===== config.mk =====
export PLATFORM = asap7
export DESIGN_NAME = mem_wb_writeback
export DESIGN_NICKNAME = d
export VERILOG_FILES = /design/src/rtl/mem_wb_writeback.sv
export SDC_FILE = /design/constraint.sdc
export NUM_CORES = 1
export LEC_CHECK = 0
export ABC_AREA = 1
export BUFFER_PORTS_ARGS = -buffer_cell BUFx2_ASAP7_75t_R
export CAP_MARGIN = 20
export CORE_AREA = 1 1 22.5 14.1
export CORNER = BC
export DETAILED_ROUTE_END_ITERATION = 6
export DIE_AREA = 0 0 23.5 15.1
export PLACE_DENSITY = 0.58
export SLEW_MARGIN = 10
export SYNTH_ARGS = -nofsm -noshare
export SYNTH_HDL_FRONTEND = slang
export SYNTH_SLANG_ARGS = --single-unit

===== constraint.sdc =====
# times in ps, capacitances in fF
create_clock -name Clk -period 410 [get_ports Clk]
set_input_delay 82 -clock Clk [delete_from_list [all_inputs] [get_ports Clk]]
set_output_delay 82 -clock Clk [all_outputs]
set_load 0.5 [all_outputs]

===== src/rtl/mem_wb_writeback.sv =====
// MEM/WB pipeline register and write-back stage: load extract/extend, result select,
// register-file write port, ID-stage write-to-read bypass selects and a retired-write counter.
module mem_wb_writeback #(
   parameter int unsigned BIG_ENDIAN = 1,
   parameter int unsigned CNT_W      = 16
) (
   input  logic             Clk,
   input  logic             Rst_n,
   input  logic             Stall_WB,
   input  logic             Flush_MEM,
   input  logic             RegWrite_MEM,
   input  logic             MemtoReg_MEM,
   input  logic [2:0]       Load_Type_MEM,
   input  logic [1:0]       Addr_Low_MEM,
   input  logic [31:0]      ALU_Result_MEM,
   input  logic [31:0]      Mem_Read_Data_MEM,
   input  logic [4:0]       Write_Register_MEM,
   input  logic [4:0]       Read_Address_1_ID,
   input  logic [4:0]       Read_Address_2_ID,
   output logic             RegWrite_WB,
   output logic [4:0]       Write_Register_WB,
   output logic [31:0]      Write_Data_WB,
   output logic [1:0]       ID_Register_Write_to_Read,
   output logic [CNT_W-1:0] Retired_Count
);

   localparam logic [2:0] LdLb  = 3'b001;
   localparam logic [2:0] LdLbu = 3'b010;
   localparam logic [2:0] LdLh  = 3'b011;
   localparam logic [2:0] LdLhu = 3'b100;

   logic             regwrite_q, regwrite_d;
   logic             memtoreg_q, memtoreg_d;
   logic [2:0]       load_type_q, load_type_d;
   logic [1:0]       addr_low_q, addr_low_d;
   logic [31:0]      alu_q, alu_d;
   logic [31:0]      mem_q, mem_d;
   logic [4:0]       wreg_q, wreg_d;
   logic [CNT_W-1:0] cnt_q, cnt_d;

   logic       retire;
   logic [1:0] byte_idx;
   logic [7:0] byte_v;
   logic       half_hi;
   logic [15:0] half_v;
   logic [31:0] load_data;

   // Flush takes priority over stall: a flushed slot is a bubble even if WB is held.
   always_comb begin
      regwrite_d  = regwrite_q;
      memtoreg_d  = memtoreg_q;
      load_type_d = load_type_q;
      addr_low_d  = addr_low_q;
      alu_d       = alu_q;
      mem_d       = mem_q;
      wreg_d      = wreg_q;
      if (Flush_MEM) begin
         regwrite_d  = 1'b0;
         memtoreg_d  = 1'b0;
         load_type_d = 3'b000;
         addr_low_d  = 2'b00;
         alu_d       = 32'h0;
         mem_d       = 32'h0;
         wreg_d      = 5'd0;
      end else if (!Stall_WB) begin
         regwrite_d  = RegWrite_MEM;
         memtoreg_d  = MemtoReg_MEM;
         load_type_d = Load_Type_MEM;
         addr_low_d  = Addr_Low_MEM;
         alu_d       = ALU_Result_MEM;
         mem_d       = Mem_Read_Data_MEM;
         wreg_d      = Write_Register_MEM;
      end
   end

   // A held slot only retires on the edge where the stage finally advances.
   always_comb begin
      retire = regwrite_q & (wreg_q != 5'd0) & (~Stall_WB | Flush_MEM);
      cnt_d  = cnt_q;
      if (retire && (cnt_q != {CNT_W{1'b1}})) begin
         cnt_d = cnt_q + 1'b1;
      end
   end

   always_ff @(posedge Clk or negedge Rst_n) begin
      if (!Rst_n) begin
         regwrite_q  <= 1'b0;
         memtoreg_q  <= 1'b0;
         load_type_q <= 3'b000;
         addr_low_q  <= 2'b00;
         alu_q       <= 32'h0;
         mem_q       <= 32'h0;
         wreg_q      <= 5'd0;
         cnt_q       <= '0;
      end else begin
         regwrite_q  <= regwrite_d;
         memtoreg_q  <= memtoreg_d;
         load_type_q <= load_type_d;
         addr_low_q  <= addr_low_d;
         alu_q       <= alu_d;
         mem_q       <= mem_d;
         wreg_q      <= wreg_d;
         cnt_q       <= cnt_d;
      end
   end

   // byte_idx is the little-endian lane number of the addressed byte.
   always_comb begin
      byte_idx = (BIG_ENDIAN != 0) ? (2'd3 - addr_low_q) : addr_low_q;
      byte_v   = mem_q[{byte_idx, 3'b000} +: 8];
      half_hi  = (BIG_ENDIAN != 0) ? ~addr_low_q[1] : addr_low_q[1];
      half_v   = half_hi ? mem_q[31:16] : mem_q[15:0];
      case (load_type_q)
         LdLb:    load_data = {{24{byte_v[7]}}, byte_v};
         LdLbu:   load_data = {24'h0, byte_v};
         LdLh:    load_data = {{16{half_v[15]}}, half_v};
         LdLhu:   load_data = {16'h0, half_v};
         default: load_data = mem_q;
      endcase
   end

   always_comb begin
      RegWrite_WB                  = regwrite_q;
      Write_Register_WB            = wreg_q;
      Write_Data_WB                = memtoreg_q ? load_data : alu_q;
      ID_Register_Write_to_Read[0] = regwrite_q & (wreg_q != 5'd0) & (wreg_q == Read_Address_1_ID);
      ID_Register_Write_to_Read[1] = regwrite_q & (wreg_q != 5'd0) & (wreg_q == Read_Address_2_ID);
      Retired_Count                = cnt_q;
   end

endmodule

==> After elaboration in Yosys (flattened, before gate mapping) <==
Index checks and enable logic that the tools add are counted.
{ "classes": {"addsub": 2, "eq_ne": 8, "shift": 1, "mux": 17, "bitwise_logic": 6, "n_reduce_logical": 2} }
{ "op_table": {"columns": ["cell", "n"], "rows": [
  ["32-bit two-way mux", 5],
  ["32-bit case mux with 4 select lines", 1],
  ["32-bit by 6-bit variable part select with 8-bit output", 1],
  ["16-bit by 1-bit adder with 16-bit output, second input constant", 1],
  ["16-bit two-way mux", 1],
  ["16-bit != test, second input constant", 1],
  ["5-bit equality test", 2],
  ["5-bit two-way mux", 2],
  ["3-bit by 2-bit equality test with 1-bit output, second input constant", 2],
  ["3-bit two-way mux", 2],
  ["5-bit nonzero test", 1],
  ["1-bit AND", 4],
  ["1-bit two-way mux", 4],
  ["2-bit two-way mux", 2],
  ["3-bit by 1-bit equality test with 1-bit output, second input constant", 1],
  ["3-bit equality test, second input constant", 1],
  ["2-bit by 1-bit != test with 1-bit output, second input constant", 1],
  ["2-bit subtractor, first input constant", 1],
  ["1-bit logical AND", 1],
  ["1-bit inverter", 1],
  ["1-bit OR", 1]
]} }
{ "word_totals": {"regBits": 92, "input_bits": 90, "out_inout_bits": 56, "word_cells": 44} }

==> Depth between registers and ports, before layout <==
Gate-level depths: netlist of run 1.
{ "depth": {"ltp_word": 4, "ltp_mapped": 8, "ltp_nobuf": 7} }

==> Least setup slack after synthesis of run 1 <==
OpenSTA, ideal clock, no wires.
{ "synth_timing": {"path_type": "reg-to-output", "from": "register load_type_q[1]", "to": "output port Write_Data_WB[3]", "arrival_time_ps": 181.5, "t_required_ps": 328.0, "path_slack_ps": 146.5, "path_stages_with_launch": 9, "n_path_buf": 1, "cell_sequence": "DFFASRHQNx1 -> NAND2x1 -> NOR2x1 -> NOR2x2 -> NAND2x1 -> BUFx3 -> NOR2x1 -> NOR2x1 -> AOI21x1"} }
{ "synth_between": {"elab_chain_cells": 3} }
{ "synth_lines": {"columns": ["item", "line_no", "source"], "rows": [
  ["start, declared", "34", "logic [2:0] load_type_q, load_type_d;"],
  ["start signal, assigned", "98", "load_type_q <= load_type_d;"],
  ["3-bit equality test (tied with other cells)", "113", "case (load_type_q)"],
  ["32-bit case mux with 4 select lines *", "113", null],
  ["32-bit two-way mux *", "125", "Write_Data_WB = memtoreg_q ? load_data : alu_q;"],
  ["end, declared", "22", "output logic [31:0] Write_Data_WB,"]
]} }
Every way passes the cells marked *; elsewhere a longest branch is shown, timed or not.

==> Final worst setup path of run 1 <==
{ "layout_timing": {"from": "register load_type_q[1]", "to": "output port Write_Data_WB[30]"} }
The elaborated chain is that of the path after synthesis.

==> impl_metrics.csv, run 1 <==
group,metric,value,unit
yosys,async_reset_ff_frac,1.00,
drt,firstDrtPassIters,3,
setup_path,crit_arrival,282,ps
drt,via_count,5999,
global_routing,overflow,0,
setup_path,crit_fanout,23,
sta,finalMaxSlewViolations,0,
drt,routed_wl,2.12,mm
power,vdd.ir_drop.worst,2400,uV
clocking,cts_resized,0,
worst_hold_path,hold_depth,1,
worst_hold_path,hp-class,"flip-flop to flip-flop",
drt,via_per_inst,6.62,
sta,setup_viol,0,
clocking,cts_root_buf,"BUFx8",
sta,tightest_slew,222,ps
clocking,clkTransAtPathRegs,13,ps
layout,area_delta_synth_final,22.3,%
setup_path,worstSetupStartpointType,"flip-flop",
global_routing,grt_pass1_vias,5490,
global_routing,grt.total_usage,0.0739,
yosys,syn_area,81.9,sq um
die,num_rows,48,
layout,mostFrequentLayoutCells,"147 x BUFx2, 99 x INVx1, 92 x DFFASRHQNx1, 92 x TIEHIx1, 76 x AO22x1",
status,status,"finished clean",
yosys,dominantRegCellSynth,"DFFASRHQNx1",
layout,multiInputGateArea,39.9,sq um
sta,rsz0062_at_grt,"false",
clocking,cts.sinks,92,
yosys,synth_seq_area_share,0.426,
sta,final.setup.tns,0,ps
power,power_density,7700,mW/mm^2
yosys,syn_avg_cell_area,0.140,sq um
clocking,cts_tree,"built",
global_routing,grt_pass1_wl,3.21,mm
place,pre_cts_ws,95.1,ps
layout,drive_above_1_share,0.323,
sta,post-route-min-period,363,ps
sta,max_slew_margin,0.306,
layout,final-seq-area,34.9,sq um
yosys,synth-seq-cells,92,
layout,nNetsFinal,896,
setup_path,reg2regPathDepth,6,
die,io_pins,146,
clocking,clk_latency,43,ps
layout,layout_commonest_cell,"BUFx2",
clocking,cts_made_buffers,9,
die,coreArea,278,sq um
setup_path,cp-end-kind,"output port",
die,die-area,355,sq um
setup_path,required,328,ps
clocking,clockBufferDepth,2,
yosys,synth_cell_types,27,
sta,clock_skew,3.13,ps
drt,drt_iter0_markers,97,
drt,wire_per_inst,2.34,um
sta,setup_slack,46.5,ps
place,portBuffers,145,
layout,stdcell_count,906,
layout,diodes,0,
place,dp_cells,891,
clocking,htree_levels,3,
sta,hold_viol,0,
die,start_util,0.295,
clocking,cts_setup_buffers,0,
global_routing,grt_start_max_net_pins,93,
die,die_y,15.1,um
power,p_leak,46.7,nW
run,drv_cap,0,
layout,fin_util,0.360,
layout,fillers,1405,
place,gp_congestion,0.557,
setup_path,critical_path_class,"flip-flop to output port",
sta,period_share,0.887,
die,die_x,23.5,um
clocking,cts_hold_buffers,0,
yosys,syn_inst,583,
sta,max_freq,2750,MHz
place,dp_hpwl,1.59,mm
drt,drcViolationCount,0,
drt,ant_nets,0,
power,total_power,0.771,mW
yosys,yosys_warnings,1,
-- state kept, by name (all words and copies together) (netlist names) --
register,flops
mem_q,32
RegWrite_WB,1
alu_q,32
Retired_Count,16
load_type_q,3
memtoreg_q,1
Write_Register_WB,5
addr_low_q,2
-- final cells by class --
cell class / count / area share
Tap cell: 96 / 0.0280
Multi-Input combinational cell: 357 / 0.398
Tie cell: 92 / 0.0402
Inverter: 100 / 0.0438
Sequential cell: 92 / 0.348
Clock buffer: 15 / 0.0253
Timing Repair Buffer: 154 / 0.116
-- logic make-up after synthesis --
group,after synthesis,synth area share
flops,92,0.426
simple gates,155,0.182
xor+xnor,24,0.0470
buf+inv,133,0.0867
other cells,1,0.000534
compound gates,178,0.258
-- layer usage --
layer  wire length [um]  share of wire  global-route usage  vias to the layer above
M1                    -              -                   -                     2250
M2                  989           0.47               0.197                     3333
M3                  811           0.38               0.113                      327
M4                  201          0.095              0.0289                       89
M5                  114          0.054              0.0275                        0
M6                    0              0                   0                        0
M7                    0              0                   0                        -
-- per-stage QoR --
stage / hold slack (ps) / area [sq um]
3_5_place_dp: 43.7 / 97.6
6_report: 43.3 / 100
2_1_floorplan: 40.8 / 85.9
3_3_place_gp: 43.5 / 97.4
5_1_grt: 46.3 / 100
4_1_cts: 44.3 / 100
-- report_power, final --
part,total [mW],leakage [nW],internal (mW),switching [mW]
Combinational,0.217,34.7,0.106,0.112
Sequential,0.279,9.76,0.252,0.0267
Clock,0.275,2.22,0.160,0.115
Total,0.771,46.7,0.518,0.254
-- worst paths after layout --
| path | startpoint | to | slack (ps) |
|---|---|---|---|
| max reg2reg | Retired_Count[0] | Retired_Count[0] | 159 |
| min reg2reg | Retired_Count[15] | Retired_Count[15] | 43 |
| max | load_type_q[1] | Write_Data_WB[30] | 47 |
| max in group asynchronous | Rst_n | Write_Register_WB[1] | 287 |
| min in group asynchronous | Rst_n | alu_q[3] | 54 |
| min | Retired_Count[15] | Retired_Count[15] | 43 |
-- synth_stat cells, types with 7 or more instances --
cell type / n / area share
INVx1: 99 / 0.053
DFFASRHQNx1: 92 / 0.43
AO22x1: 76 / 0.12
NOR2x1: 50 / 0.053
NAND2x1: 43 / 0.046
AND2x2: 37 / 0.040
AOI21x1: 35 / 0.050
BUFx2: 28 / 0.025
OA21x2: 24 / 0.030
XOR2x2: 23 / 0.045
OAI21x1: 22 / 0.031
AO21x1: 19 / 0.020
NAND3x1: 7 / 0.014
-- worst max-delay path, stage by stage, from the launching register on --
cell and delay [ps]:
DFFASRHQNx1 53, NAND2x1 11, NOR2x1 19, NOR2x2 26, NAND2x1 43, BUFx6f 29, OA21x2 24, AOI21x1 7
BUFx2 14
(Power assumes the default switching activity.)
==> run 2: changes to the inputs <==
--- a/config.mk
+++ b/config.mk
@@ -12,7 +12,6 @@
 export CORNER = BC
 export DETAILED_ROUTE_END_ITERATION = 6
 export DIE_AREA = 0 0 23.5 15.1
-export PLACE_DENSITY = 0.58
 export SLEW_MARGIN = 10
 export SYNTH_ARGS = -nofsm -noshare
 export SYNTH_HDL_FRONTEND = slang
==> run 2 against run 1 <==
Non-clock buffer count fell by 1. Sequential power barely moved. Combinational power barely moved. Via count rose by 2.7%. Cell area fell by 0.49%. Register-to-register slack improved by 5 ps. Cell count did not move. Routed wire length rose by 3.4%. Global-route usage rose by 0.22 points. Clock power fell by 6%. Worst hold slack improved by 0.62 ps. Clock-buffer cell count fell by 4. Critical endpoint is now Write_Data_WB[24]. Highest routed layer unchanged.
==> impl_metrics.csv, run 2 (synthesis gave the netlist of run 1 again) <==
group,metric,value,unit
status,status,"finished clean",
setup_path,slowest_delay,54,ps
setup_path,critical_path_class,"flip-flop to output port",
drt,wl_m2,994,um
global_routing,grt_pass1_vias,5562,
global_routing,grtUsagem4,0.0406,
die,coreArea,278,sq um
sta,max_freq,2690,MHz
clocking,cts_setup_buffers,0,
global_routing,grt_start_max_net_pins,93,
drt,via_per_inst,6.80,
drt,wl_m3,864,um
drt,drt_iter0_markers,152,
layout,drive_above_1_share,0.323,
clocking,htree_levels,3,
setup_path,r2r_end,"Retired_Count[0]",
place,portBuffers,145,
setup_path,crit_family,"simple AND/OR/NAND/NOR gates",
layout,mostFrequentLayoutCells,"146 x BUFx2, 99 x INVx1, 92 x DFFASRHQNx1, 92 x TIEHIx1, 76 x AO22x1",
layout,final-seq-area,34.9,sq um
sta,setup_viol,0,
clocking,clockBufferDepth,2,
layout,nNetsFinal,895,
setup_path,worstSetupStartpointType,"flip-flop",
drt,firstDrtPassIters,4,
die,die_y,15.1,um
drt,wire_per_inst,2.42,um
power,total_power,0.754,mW
global_routing,overflow,0,
layout,diodes,0,
global_routing,m2_usage,0.193,
setup_path,reg2regPathDepth,6,
setup_path,crit_fanout,22,
die,die-area,355,sq um
clocking,cts_resized,0,
sta,period_share,0.907,
sta,final.setup.tns,0,ps
setup_path,cpMostUsedCell,"NAND2x1",
setup_path,cp-end-kind,"output port",
place,pre_cts_ws,93.5,ps
layout,fillers,1412,
die,die_x,23.5,um
clocking,cts_made_buffers,9,
sta,max_slew_margin,0.324,
die,num_rows,48,
setup_path,required,328,ps
setup_path,critPathSlowestCell,"DFFASRHQNx1",
layout,area_delta_synth_final,21.7,%
power,vdd.ir_drop.worst,2390,uV
worst_hold_path,min_to,"Retired_Count[15]",
setup_path,rrSetupSlack,165,ps
setup_path,crit_arrival,290,ps
layout,multiInputGateArea,39.9,sq um
setup_path,crit_path_cell_trace,"NAND2x1 > NOR2x1 > NOR2x2 > NAND2x1 > BUFx6f > OA21x2 > AOI21x1 > BUFx2",
sta,post-route-min-period,372,ps
sta,hold_viol,0,
layout,layout_commonest_cell,"BUFx2",
clocking,cts_root_buf,"BUFx8",
clocking,cts.sinks,92,
setup_path,regToRegStartpoint,"Retired_Count[0]",
worst_hold_path,hold_start,"Retired_Count[15]",
run,drv_cap,0,
power,power_density,7570,mW/mm^2
global_routing,grt_pass1_wl,3.27,mm
sta,clock_skew,2.22,ps
worst_hold_path,hold_depth,1,
global_routing,grtUsagem3,0.121,
sta,rsz0062_at_grt,"false",
sta,finalMaxSlewViolations,0,
clocking,clk_latency,43,ps
drt,drcViolationCount,0,
drt,via_count,6160,
die,io_pins,146,
setup_path,worst-path-buf-inv,2,
drt,routed_wl,2.19,mm
global_routing,grt.total_usage,0.0761,
drt,ant_nets,0,
clocking,cts_hold_buffers,0,
drt,wl_m4,231,um
sta,tightest_slew,216,ps
die,start_util,0.295,
place,dp_hpwl,1.62,mm
power,p_leak,46.0,nW
global_routing,grt.busiest_layer,"M2",
place,gp_congestion,0.546,
sta,setup_slack,38.3,ps
clocking,clkTransAtPathRegs,14,ps
clocking,cts_tree,"built",
worst_hold_path,hp-class,"flip-flop to flip-flop",
-- run 2: power breakdown --
part           switching [mW]  total, mW  internal (mW)
Sequential             0.0260      0.278          0.252
Clock                   0.131      0.258          0.126
Combinational           0.113      0.219          0.106
-- run 2: how the worst max path moves through the flow --
stage	startpoint	to	slack (ps)	cells past startpoint
2_1_floorplan	load_type_q[1]	Write_Data_WB[3]	146	8
3_3_place_gp	load_type_q[1]	Write_Data_WB[24]	97	8
3_5_place_dp	load_type_q[1]	Write_Data_WB[24]	94	8
4_1_cts	load_type_q[2]	Write_Data_WB[24]	43	8
5_1_grt	load_type_q[2]	Write_Data_WB[23]	27	8
6_report	load_type_q[2]	Write_Data_WB[24]	38	8
-- run 2: metal layers --
metal / up-vias / share of wire
M1: 2249 / -
M2: 3453 / 0.45
M3: 354 / 0.39
M4: 104 / 0.11
M5: 0 / 0.045
M6: 0 / 0
M7: - / 0
-- run 2: metrics by stage --
stage,hold slack (ps),cells,utilization,instance area [sq um]
final,44.0,906,0.359,99.7
after global routing,46.2,906,0.359,99.7
after CTS,44.2,906,0.359,99.7
after detailed placement,43.8,890,0.350,97.4
after global placement,44.0,890,0.350,97.4
after floorplan,40.8,674,-,85.9
-- run 2: area by class of cell --
type | instances | share of cell area
multi-input cells | 357 | 0.400
clock buffers | 11 | 0.0189
tie cells | 92 | 0.0404
inverters | 100 | 0.0440
clock inverters | 5 | 0.00424
flip-flops and latches | 92 | 0.350
repair buffers | 153 | 0.114
well taps | 96 | 0.0281
==> run 3: changes to the inputs <==
==> constraint.sdc (replaced) <==
# times in ps, capacitances in fF
create_clock -name Clk -period 388 [get_ports Clk]
set_input_delay 77.6 -clock Clk [delete_from_list [all_inputs] [get_ports Clk]]
set_output_delay 77.6 -clock Clk [all_outputs]
set_load 0.5 [all_outputs]
==> run 3 against run 2 <==
Worst hold slack got worse by 19 ps. Routed wire length fell by 1.7%. Sequential cell count did not move. Die area did not move. First-iteration DRC count fell by 11%. Sequential power rose by 5%. Critical endpoint is now Write_Data_WB[6]. Largest power group unchanged. Highest routed layer unchanged.
==> impl_metrics.csv, run 3 (synthesis gave the netlist of run 1 again) <==
group,metric,value,unit
sta,max_slew_margin,0.546,
global_routing,grt_pass1_vias,5529,
power,p_leak,46.2,nW
sta,max_freq,2950,MHz
clocking,cts_tree,"built",
drt,via_per_inst,6.64,
setup_path,crit_fanout,8,
layout,diodes,0,
place,pre_cts_ws,98.3,ps
die,start_util,0.295,
clocking,cts_setup_buffers,0,
sta,hold_viol,0,
clocking,htree_levels,3,
clocking,cts_resized,0,
die,num_rows,48,
die,coreArea,278,sq um
drt,drcViolationCount,0,
place,dp_hpwl,1.58,mm
setup_path,cp-end-kind,"output port",
die,die_y,15.1,um
setup_path,r2r_end,"Retired_Count[0]",
layout,area_delta_synth_final,22.1,%
setup_path,regToRegStartpoint,"Retired_Count[0]",
clocking,cts_root_buf,"BUFx8",
layout,stdcell_area,100,sq um
sta,setup_viol,0,
layout,mostFrequentLayoutCells,"147 x BUFx2, 99 x INVx1, 92 x DFFASRHQNx1, 92 x TIEHIx1, 76 x AO22x1",
drt,wl_m2,992,um
worst_hold_path,hp-class,"input pin to asynchronous set/reset pin",
clocking,clkTransAtPathRegs,14,ps
layout,fillers,1404,
drt,firstDrtPassIters,4,
place,gp_congestion,0.544,
drt,wl_m4,209,um
clocking,cts.sinks,92,
place,portBuffers,145,
drt,wire_per_inst,2.37,um
die,die-area,355,sq um
clocking,clockBufferDepth,2,
setup_path,rrSetupSlack,139,ps
drt,ant_nets,0,
place,dpl-instance-area,97.5,sq um
drt,drt_iter0_markers,135,
clocking,cts_hold_buffers,0,
layout,drive_above_1_share,0.325,
power,power_density,8130,mW/mm^2
setup_path,reg2regPathDepth,6,
drt,routed.top_layer,"M5",
status,status,"finished clean",
sta,finalMaxSlewViolations,0,
setup_path,critical_path_class,"flip-flop to output port",
sta,clock_skew,3.30,ps
drt,via_count,6028,
drt,wl_m3,860,um
clocking,clk_latency,44,ps
setup_path,worstSetupStartpointType,"flip-flop",
power,vdd.ir_drop.worst,3420,uV
global_routing,grt_start_max_net_pins,78,
global_routing,grt.total_usage,0.0749,
sta,tightest_slew,145,ps
sta,hold_ws,24.5,ps
run,drv_cap,0,
clocking,cts_made_buffers,9,
sta,post-route-min-period,339,ps
sta,rsz0062_at_grt,"false",
global_routing,overflow,0,
sta,setup_slack,49.0,ps
sta,period_share,0.874,
drt,routed_wl,2.15,mm
die,io_pins,146,
sta,final.setup.tns,0,ps
die,die_x,23.5,um
setup_path,required,310,ps
layout,nNetsFinal,897,
layout,layout_commonest_cell,"BUFx2",
setup_path,crit_arrival,261,ps
global_routing,grt_pass1_wl,3.21,mm
==> run 3: per-layer routing <==
layer	vias up	GRT usage
M3	356	0.120
M5	0	0.0232
M1	2253	-
M6	0	0
M4	90	0.0353
M2	3329	0.192
M7	-	0
==> run 3: critical path: stages, from the launching register on <==
cell         delay (ps)
DFFASRHQNx1          55
NAND2x1              18
NOR2x1               20
NOR2x2               24
INVx1                15
AO21x1               37
NAND2x1              19
AOI21x1              11
BUFx2                15
==> run 3: through the flow <==
| step | util | total power [mW] | cells |
|---|---|---|---|
| after CTS | 0.360 | 0.820 | 908 |
| after global placement | 0.351 | 0.530 | 892 |
| after global routing | 0.360 | 0.844 | 908 |
| final | 0.360 | 0.813 | 908 |
| after floorplan | - | 0.462 | 674 |
| after detailed placement | 0.351 | 0.530 | 892 |
==> run 3: how the worst max path moves through the flow <==
stage | from | to | slack (ps) | depth (start not counted)
floorplan | load_type_q[1] | Write_Data_WB[3] | 129 | 8
global placement | load_type_q[2] | Write_Data_WB[6] | 102 | 8
detailed placement | load_type_q[2] | Write_Data_WB[6] | 98 | 8
CTS | load_type_q[2] | Write_Data_WB[6] | 49 | 8
global route | load_type_q[2] | Write_Data_WB[6] | 35 | 8
finish | load_type_q[2] | Write_Data_WB[6] | 49 | 8
==> run 3: area by class of cell <==
class / count / area (sq um) / share of cell area
Inverter: 100 / 4.39 / 0.0439
Tie cell: 92 / 4.02 / 0.0403
Clock buffer: 14 / 2.30 / 0.0230
Multi-Input combinational cell: 357 / 39.9 / 0.399
Clock inverter: 2 / 0.190 / 0.00190
Tap cell: 96 / 2.80 / 0.0280
Sequential cell: 92 / 34.9 / 0.349
Timing Repair Buffer: 155 / 11.5 / 0.115
==> run 3: report_power, final <==
part	leakage (nW)	switching (mW)	internal (mW)
Sequential	9.76	0.0271	0.266
Combinational	34.3	0.119	0.111
Clock	2.14	0.133	0.155
Total	46.2	0.280	0.533
